[src/rtl/commit_trace_pkg.sv]
// Shared types and helpers for the commit trace buffer.
// trace_rec_t is the record the scoreboard receives. write_op_e uses the same numeric codes as
// the ISS write_op field, so the two traces compare without translation.
package commit_trace_pkg;

  localparam int unsigned XLEN  = 32;
  localparam int unsigned SEQ_W = 16;

  typedef enum logic [1:0] {
    NONE = 2'd0,
    BYTE = 2'd1,
    HALF = 2'd2,
    WORD = 2'd3
  } write_op_e;

  typedef struct packed {
    logic [SEQ_W-1:0] seq;
    logic [XLEN-1:0]  pc;
    logic [4:0]       rd;
    logic [XLEN-1:0]  wdata;
    write_op_e        write_op;
    logic [XLEN-1:0]  waddr;
  } trace_rec_t;

  localparam int unsigned RecW = $bits(trace_rec_t);

  // Mask for right-aligned store data; size 3 is illegal and treated as a full word.
  function automatic logic [XLEN-1:0] size_mask(input logic [1:0] size);
    logic [XLEN-1:0] mask;
    unique case (size)
      2'd0:    mask = XLEN'(32'h0000_00FF);
      2'd1:    mask = XLEN'(32'h0000_FFFF);
      default: mask = '1;
    endcase
    return mask;
  endfunction

  function automatic write_op_e size_to_op(input logic [1:0] size);
    write_op_e op;
    unique case (size)
      2'd0:    op = BYTE;
      2'd1:    op = HALF;
      default: op = WORD;
    endcase
    return op;
  endfunction

endpackage

[src/rtl/trace_fifo.sv]
// Generic synchronous show-ahead FIFO.
// The head entry is held in a register (dout_q) so that dout_o shows a newly pushed entry one
// edge after the push and keeps its last value while the FIFO is empty.
// Ports:
//   clk, rst          clock, synchronous active-high reset
//   push_i, pop_i     write / read strobes (caller guarantees no push when full unless popping,
//                     and no pop when empty)
//   din_i, dout_o     write data / head entry
//   full_o, empty_o   status flags
//   level_o           occupancy, 0..DEPTH
module trace_fifo #(
  parameter int unsigned WIDTH = 8,
  parameter int unsigned DEPTH = 16,
  localparam int unsigned AW   = $clog2(DEPTH)
) (
  input  logic             clk,
  input  logic             rst,
  input  logic             push_i,
  input  logic             pop_i,
  input  logic [WIDTH-1:0] din_i,
  output logic [WIDTH-1:0] dout_o,
  output logic             full_o,
  output logic             empty_o,
  output logic [AW:0]      level_o
);

  logic [WIDTH-1:0] mem_q [DEPTH];
  logic [AW-1:0]    wptr_q, wptr_d;
  logic [AW-1:0]    rptr_q, rptr_d;
  logic [AW:0]      level_q, level_d;
  logic [WIDTH-1:0] dout_q, dout_d;
  logic [AW-1:0]    rptr_inc;

  assign rptr_inc = rptr_q + AW'(1);
  assign empty_o  = (level_q == '0);
  assign full_o   = (level_q == (AW + 1)'(DEPTH));
  assign level_o  = level_q;
  assign dout_o   = dout_q;

  always_comb begin
    wptr_d  = wptr_q;
    rptr_d  = rptr_q;
    level_d = level_q;
    dout_d  = dout_q;
    if (push_i) wptr_d = wptr_q + AW'(1);
    if (pop_i)  rptr_d = rptr_inc;
    if (push_i && !pop_i)      level_d = level_q + (AW + 1)'(1);
    else if (pop_i && !push_i) level_d = level_q - (AW + 1)'(1);
    // Refresh the head register with whatever becomes the oldest entry after this edge.
    if (empty_o && push_i) begin
      dout_d = din_i;
    end else if (pop_i && level_q > (AW + 1)'(1)) begin
      dout_d = mem_q[rptr_inc];
    end else if (pop_i && push_i) begin
      dout_d = din_i;
    end
  end

  always_ff @(posedge clk) begin
    if (rst) begin
      wptr_q  <= '0;
      rptr_q  <= '0;
      level_q <= '0;
      dout_q  <= '0;
    end else begin
      wptr_q  <= wptr_d;
      rptr_q  <= rptr_d;
      level_q <= level_d;
      dout_q  <= dout_d;
    end
  end

  // Storage needs no reset; validity is tracked by the pointers.
  always_ff @(posedge clk) begin
    if (push_i) mem_q[wptr_q] <= din_i;
  end

endmodule

[src/rtl/commit_trace_buffer.sv]
// Commit trace buffer: formats one retirement record per committed instruction and queues it
// in a show-ahead FIFO presented over valid/ready to the scoreboard.
// Optional feature macro: COMMIT_TRACE_STALL_EN (drives stall_o at level >= DEPTH-2; otherwise
// stall_o is tied 0). XLEN and SEQ_W come from commit_trace_pkg.
// Ports:
//   clk, rst                        clock, synchronous active-high reset
//   ret_valid_i, ret_pc_i           retirement strobe and PC
//   rd_we_i, rd_addr_i, rd_wdata_i  rd writeback
//   st_valid_i, st_size_i,
//   st_addr_i, st_wdata_i           store (size 0=byte 1=half 2/3=word)
//   out_valid_o, out_ready_i,
//   out_rec_o                       head record (trace_rec_t), valid/ready
//   level_o                         occupancy
//   overflow_o                      sticky lost-record flag
//   stall_o                         back-pressure to the core
module commit_trace_buffer
  import commit_trace_pkg::*;
#(
  parameter int unsigned DEPTH  = 16,
  localparam int unsigned LevelW = $clog2(DEPTH) + 1
) (
  input  logic              clk,
  input  logic              rst,
  input  logic              ret_valid_i,
  input  logic [XLEN-1:0]   ret_pc_i,
  input  logic              rd_we_i,
  input  logic [4:0]        rd_addr_i,
  input  logic [XLEN-1:0]   rd_wdata_i,
  input  logic              st_valid_i,
  input  logic [1:0]        st_size_i,
  input  logic [XLEN-1:0]   st_addr_i,
  input  logic [XLEN-1:0]   st_wdata_i,
  output logic              out_valid_o,
  input  logic              out_ready_i,
  output logic [RecW-1:0]   out_rec_o,
  output logic [LevelW-1:0] level_o,
  output logic              overflow_o,
  output logic              stall_o
);

  logic [SEQ_W-1:0] seq_q, seq_d;
  logic             overflow_q, overflow_d;
  trace_rec_t       rec;
  logic             full, empty, push, pop;

  always_comb begin
    rec       = '0;
    rec.seq   = seq_q;
    rec.pc    = ret_pc_i;
    rec.rd    = (rd_we_i && rd_addr_i != 5'd0) ? rd_addr_i : 5'd0;
    // A store owns wdata even when rd is also written; rd is still reported.
    if (st_valid_i) begin
      rec.wdata    = st_wdata_i & size_mask(st_size_i);
      rec.write_op = size_to_op(st_size_i);
      rec.waddr    = st_addr_i;
    end else if (rec.rd != 5'd0) begin
      rec.wdata = rd_wdata_i;
    end
  end

  assign out_valid_o = !empty;
  assign pop         = !empty && out_ready_i;
  // A pop in the same cycle frees the slot a full FIFO needs.
  assign push        = ret_valid_i && (!full || pop);

  always_comb begin
    seq_d      = seq_q;
    overflow_d = overflow_q;
    if (push) seq_d = seq_q + SEQ_W'(1);
    if (ret_valid_i && full && !pop) overflow_d = 1'b1;
  end

  always_ff @(posedge clk) begin
    if (rst) begin
      seq_q      <= '0;
      overflow_q <= 1'b0;
    end else begin
      seq_q      <= seq_d;
      overflow_q <= overflow_d;
    end
  end

  assign overflow_o = overflow_q;

`ifdef COMMIT_TRACE_STALL_EN
  assign stall_o = (level_o >= LevelW'(DEPTH - 2));
`else
  assign stall_o = 1'b0;
`endif

  trace_fifo #(
    .WIDTH (RecW),
    .DEPTH (DEPTH)
  ) u_fifo (
    .clk     (clk),
    .rst     (rst),
    .push_i  (push),
    .pop_i   (pop),
    .din_i   (rec),
    .dout_o  (out_rec_o),
    .full_o  (full),
    .empty_o (empty),
    .level_o (level_o)
  );

endmodule
[config.mk]
export PLATFORM = asap7
export DESIGN_NAME = commit_trace_buffer
export DESIGN_NICKNAME = d
export VERILOG_FILES = /design/src/rtl/commit_trace_pkg.sv /design/src/rtl/trace_fifo.sv /design/src/rtl/commit_trace_buffer.sv
export SDC_FILE = /design/constraint.sdc
export NUM_CORES = 2
export LEC_CHECK = 0
export ABC_AREA = 1
export BUFFER_PORTS_ARGS = -buffer_cell BUFx2_ASAP7_75t_R
export CAP_MARGIN = 20
export CORE_ASPECT_RATIO = 0.9
export CORE_UTILIZATION = 45
export CORNER = TC
export CTS_BUF_LIST = BUFx8_ASAP7_75t_R
export DETAILED_ROUTE_END_ITERATION = 7
export MAX_ROUTING_LAYER = M5
export PLACE_DENSITY_LB_ADDON = 0.3
export SETUP_SLACK_MARGIN = 5.0
export SLEW_MARGIN = 0
export SYNTH_ARGS = -nofsm -noshare
export SYNTH_HDL_FRONTEND = slang
export SYNTH_SLANG_ARGS = --single-unit
export TNS_END_PERCENT = 5
[constraint.sdc]
# times in ps, capacitances in fF
create_clock -name clk -period 345 [get_ports clk]
set_clock_uncertainty 15 [all_clocks]
set_input_delay 17.25 -clock clk [delete_from_list [all_inputs] [get_ports clk]]
set_output_delay 17.25 -clock clk [all_outputs]
set_load 1 [all_outputs]
**Word-level counts from Yosys, hierarchy flattened**

Memory sizes are Yosys's and may differ from the RTL's.
Cells that the tools add are included.

- Memory bits (writable): 1,904
- Register bits: 149
- Memories kept: 1
- Bits of input ports: 141
- Word-level logic and storage cells: 51
- ROM bits: 0
- Latch bits: 0

Memories:

| memory | depth | bits a word | rd ports | clocked after memory_dff | wr ports | RTL line | source |
|---|---|---|---|---|---|---|---|
| u_fifo.mem_q | 16 | 119 | 1 | 0 | 1 | trace_fifo.sv:27 | `logic [WIDTH-1:0] mem_q [DEPTH];` |

- Equality and inequality tests: 2
- Reductions and logical operators: 21
- Bitwise gates (word level): 1
- $lt $le $gt $ge: 1
- Add/sub/neg operators: 5
- Shift-type cells: 0
- Divide/modulo/power cells: 0
- $mul: 0
- Mux-type cells: 14

Operators by type and width:

| kind | count |
|---|---|
| 2-to-1 mux 119 bit | 3 |
| 2-to-1 mux 32 bit | 3 |
| case mux 32 bit (2 select lines) | 1 |
| 2-to-1 mux 34 bit | 1 |
| AND 32 bit | 1 |
| adder 16 x 1 -> 16 bit (second input constant) | 1 |
| 2-to-1 mux 5 bit | 3 |
| logical AND 1 bit | 10 |
| nonzero test 5 bit | 2 |
| adder 4 x 1 -> 4 bit (second input constant) | 2 |
| adder 5 x 1 -> 5 bit (second input constant) | 1 |
| equality test 5 bit (second input constant) | 1 |
| greater-than comparator 5 x 1 -> 1 bit (second input constant) | 1 |
| logical NOT 5 bit | 1 |
| subtractor 5 x 1 -> 5 bit (second input constant) | 1 |
| logical NOT 1 bit | 4 |
| case mux 2 bit (2 select lines) | 1 |
| nonzero test 3 bit | 1 |
| equality test 2 x 1 -> 1 bit (second input constant) | 1 |
| logical NOT 2 bit | 1 |
| 2-to-1 mux 1 bit | 2 |
| nonzero test 2 bit | 1 |
| logical OR 1 bit | 1 |

**Depth between registers and ports, before layout**

- Depth after elaboration: 9
- Mapped depth: 12
- Mapped depth without buffers: 9

**Cells and area by module**

From an unflattened synthesis, not the netlist that was laid out.

- Cells, all modules: 10,934
- Area, all modules: 1,422.469 um^2

Modules (own cells, without submodules):

| module | instances | area each (um^2) | cells an instance |
|---|---|---|---|
| trace_fifo | 1 | 1,393.848 | 10,649 |
| commit_trace_buffer | 1 | 28.621 | 285 |

**Worst setup path before layout**

Ideal clock, no wire load.

- Path type: reg2reg
- Start point: register u_fifo.level_q[1], in the netlist u_fifo.level_o[1]
- End point: memory u_fifo.mem_q[12][117] (netlist bit)
- Path slack: -4.1 ps
- Clock period less this slack: 349.1 ps
- Setup time: 21.2 ps
- Data arrival time: 312.9 ps
- Stages on the path, launching flop included: 11
- Cells stage by stage: DFFHQNx1 -> NAND2x2 -> NOR2x2 -> AOI21x1 -> AND2x2 -> AND3x1 -> BUFx3 -> BUFx4f -> BUFx4f -> NAND2x1 -> OAI21x1

- Longest elaborated chain between the ends: 7
- Elaborated cells between the ends (all ways): 9

RTL lines:

| element | RTL line | source |
|---|---|---|
| from (decl) | trace_fifo.sv:30 | `logic [AW:0] level_q, level_d;` |
| from (signal assigned) | trace_fifo.sv:68 | `level_q <= level_d;` |
| logical NOT 5 bit | trace_fifo.sv:35 | `assign empty_o = (level_q == '0);` |
| logical NOT 1 bit | commit_trace_buffer.sv:62 | `assign pop = !empty && out_ready_i;` |
| logical AND 1 bit | commit_trace_buffer.sv:62 |  |
| logical OR 1 bit * | commit_trace_buffer.sv:64 | `assign push = ret_valid_i && (!full \|\| pop);` |
| logical AND 1 bit * | commit_trace_buffer.sv:64 |  |
| 2-to-1 mux 1 bit * | trace_fifo.sv:75 | `if (push_i) mem_q[wptr_q] <= din_i;` |
| 2-to-1 mux 1 bit (not written as such) * | trace_fifo.sv:75 |  |
| to (decl) | trace_fifo.sv:27 |  |

Mark *: on every way between the ends. The rest lies on a longest branch, timed or not.

**Worst setup path after layout**

- Start point: register u_fifo.rptr_q[0]
- End point: register u_fifo.dout_q[44], in the netlist u_fifo.dout_o[44]

- Longest elaborated chain between the ends: 4

RTL lines:

| element | RTL line | source |
|---|---|---|
| from (decl) | trace_fifo.sv:29 | `logic [AW-1:0] rptr_q, rptr_d;` |
| from (signal assigned) | trace_fifo.sv:67 | `rptr_q <= rptr_d;` |
| adder 4 x 1 -> 4 bit | trace_fifo.sv:34 | `assign rptr_inc = rptr_q + AW'(1);` |
| memory (16 x 119 bit) | -- |  |
| 2-to-1 mux 119 bit | trace_fifo.sv:52 | `end else if (pop_i && level_q > (AW + 1)'(1)) begin` |
| 2-to-1 mux 119 bit | trace_fifo.sv:50 | `if (empty_o && push_i) begin` |
| to (signal assigned) | trace_fifo.sv:69 | `dout_q <= dout_d;` |
| to (decl) | trace_fifo.sv:31 | `logic [WIDTH-1:0] dout_q, dout_d;` |

No other way between the ends.
A chain may end at the register's enable or synchronous reset.

==> impl_results.md <==
* Final antenna diode count at 0
* Via-per-instance ratio at 8.182
* Gate power share at 45.1%
* Die H at 55.55 µm
* Nets at 11710
* Clk pwr share at 19.4%
* PwrDens at 17940 mW/mm²
* Setup TNS at -8179 ps
* P&R area growth vs syn at 13.02%
* CP Capture Type: register
* Max-slew violation count at 0
* Routed WL at 36.71 mm
* DRT Pass-1 Iters at 5
* GR Overflow Total at 0
* Worst-margin pin slew at 268.6 ps
* Fin. Hold Viols at 0
* Clock Pin Slew Worst Setup and Hold Paths at 17 ps
* DIE AREA at 0.003416 mm²
* Num Clock Sinks at 2053
* CORE AREA at 0.003178 mm²
* Syn Area/Cell at 0.1364 µm²
* Min cycle time layout at 373.9 ps
* Post-synth ARST share at 0%
* Count of cell types in the netlist at 37
* Most common cell after layout, fill and taps aside: DFFHQNx1
* M3 WL at 17.81 mm
* Num ports at 268
* Site Rows at 198
* Critical path arrival at 470 ps
* Post-Syn Area at 0.001434 mm²
* Top_reg_cell synth: DFFHQNx1
* Psw at 0.01087 W
* Setup WS post-layout at -28.93 ps
* Aggregate global-route resource usage at 16.16%
* M2 Wirelength at 14.53 mm
* Max Cap Viol at 0
* Period utilization at 108.4%
* Leakage at 1603 nW
* Critical path type: reg -> reg
* Final non-filler cell total at 12350
* Total clock buffers created by CTS at 240
* Startpoint types: register
* Worst rel slew slack at 16.05%
* DR top layer: M5
* Critical path fanouts, max at 31
* Dpl cells at 11160
* Post-synthesis sequential area ratio at 41.75%
* CP Launch Point: u_fifo.rptr_q[0]$_SDFFE_PP0P_
* Unrepaired setup endpoints after global routing: true
* Routability Congestion at 0.6395
* Vias at 101100
* Routed WL per cell at 2.972 µm
* Mapped Cells at 10510
* Fill count at 15050
* Max Root-Sink Buffers at 4
* FF+latch count, synth at 2053
* Routed M4 length at 3.631 mm
* Mapped Nets at 10650
* Initial core utilization at 45.11%
* Worst EP required at 441 ps
* First-pass GRT wire length at 53.62 mm
* I/O Buffers at 266
* TritonCTS clock tree: done
* Setup violators final at 1066
* Largest net degree at the start of global routing at 96
* CTS Root Cell: BUFx8
* Violated checks: setup timing
* Net Sw Frac at 37.38%
* Reg power frac at 35.6%
* Status: finished, violations left
* HP Start: rst
* Hold Path Class: in -> reg
* Synth warn at 1
* Peak supply drop at 8.424 mV
* H-tree levels at 4
* Vias in the first global route at 90450
* Number of remaining DRC errors at 0
* Worst-Skew Late Latency at 133 ps
* Starting DRT DRC Count at 1623
* DIE WIDTH at 61.50 µm
* Fmax at 2.674 GHz
* Internal power at 0.01820 W
* Post-DP HPWL at 23.97 mm
* Routed Antenna Nets at 0
* Fraction of layout cells with a size suffix above 1 at 33.70%
* Reg2reg start: u_fifo.rptr_q[0]$_SDFFE_PP0P_
* Most frequent cells in the layout: 2050 x DFFHQNx1, 1851 x NAND2x1, 1504 x OA21x2
## stage by stage
step	hold WS (ps)	power (W)	util (%)	area, µm²	setup WS, ps
2_1_floorplan	26.41	0.02008	-	1435	0.8252
3_3_place_gp	35.25	0.02277	46.68	1484	-19.56
3_5_place_dp	35.82	0.02286	46.68	1484	-20.23
4_1_cts	0.05042	0.02886	50.46	1604	-12.40
5_1_grt	8.845	0.02992	50.99	1621	-32.62
6_report	19.77	0.02907	50.99	1621	-28.93
## timing repair
| item | 4_1_cts | 5_1_grt |
|---|---|---|
| hold endpoints to repair | 1821 | 0 |
| setup buffers | 22 | 49 |
| hold buffers | 661 | 0 |
| cloned | 15 | 23 |
| gates resized for setup | 133 | 149 |
| endpoints found under the setup margin | 1459 | 1869 |
| pin swaps | 16 | 44 |
## power groups by stage
stage                     logic (W)  registers (W)  clock network [W]
after floorplan             0.00968         0.0104                  0
after global placement       0.0122         0.0106                  0
after detailed placement     0.0123         0.0106                  0
after CTS                    0.0129         0.0103            0.00564
after global routing         0.0136         0.0104            0.00589
final                        0.0131         0.0103            0.00563
## worst max-delay path, stage by stage (launching register included)
cell and delay [ps]:
DFFHQNx3 78, BUFx6f 30, INVx5 11, NAND2x2 16, BUFx16f 30, BUFx6f 48, OAI22x1 16, OAI21x1 13
AOI21x1 19, OAI21x1 14, AOI21x1 14
## sequential cells by signal, indices dropped and copies added, names as in the netlist
name and cells:
seq_q 16, u_fifo.rptr_q 4, u_fifo.dout_o 119, u_fifo.level_o 5, u_fifo.mem_q 1904, overflow_o 1
u_fifo.wptr_q 4
## cells in the mapped netlist (all sizes together) (2+ instances only)
cell	n	area (µm²)
NAND3	7	1.123
OAI22	374	54.53
NOR3	63	10.10
NOR2	891	78.24
OR2	4	0.3499
DFFHQN	2053	598.7
OR3	45	3.937
AOI21	410	47.82
OA22	25	3.645
NAND2	1894	166.5
AOI22	135	19.68
BUF	1032	86.18
AOI211	85	14.87
INV	377	16.62
AND3	73	6.736
AO22	185	24.28
XOR2	3	0.4811
AND4	2	0.2041
AO21	228	19.95
OAI21	970	113.1
OA21	1504	153.5
AND2	147	12.86
## layout make-up
cell class                      instances  area, µm²  area share [%]
Inverter                              377      17.26           1.065
Clock buffer                          300      52.49           3.239
Tap cell                              596      17.38           1.072
Timing Repair Buffer                 1851      191.6           11.82
Sequential cell                      2053      598.7           36.95
Clock inverter                        129      7.348          0.4534
Multi-Input combinational cell       7047      735.7           45.40
Tie cell                                1    0.04374        0.002699
## worst paths after layout
path                                    end  slack (ps)  cells past startpoint
max          u_fifo.dout_o[44]$_SDFFE_PP0P_         -29                     10
max reg2reg  u_fifo.dout_o[44]$_SDFFE_PP0P_         -29                     10
min reg2reg  u_fifo.mem_q[14][34]$_DFFE_PP_          35                      1
min           u_fifo.dout_o[3]$_SDFFE_PP0P_          20                      9
## cells by family after synthesis
family / share of synthesized area, %
AND/OR/NAND/NOR: 19.53
flip-flops: 41.75
other: 0.003051
buffers and inverters: 7.170
AO/OA/AOI/OAI: 31.50
XOR/XNOR: 0.04474
## layer usage
metal	global-route usage (%)	up-vias
M7	-	-
M4	2.376	652
M3	25.45	5601
M1	-	37340
M2	30.73	57490
M6	-	0
M5	1.789	0
(Power assumes the default switching activity.)
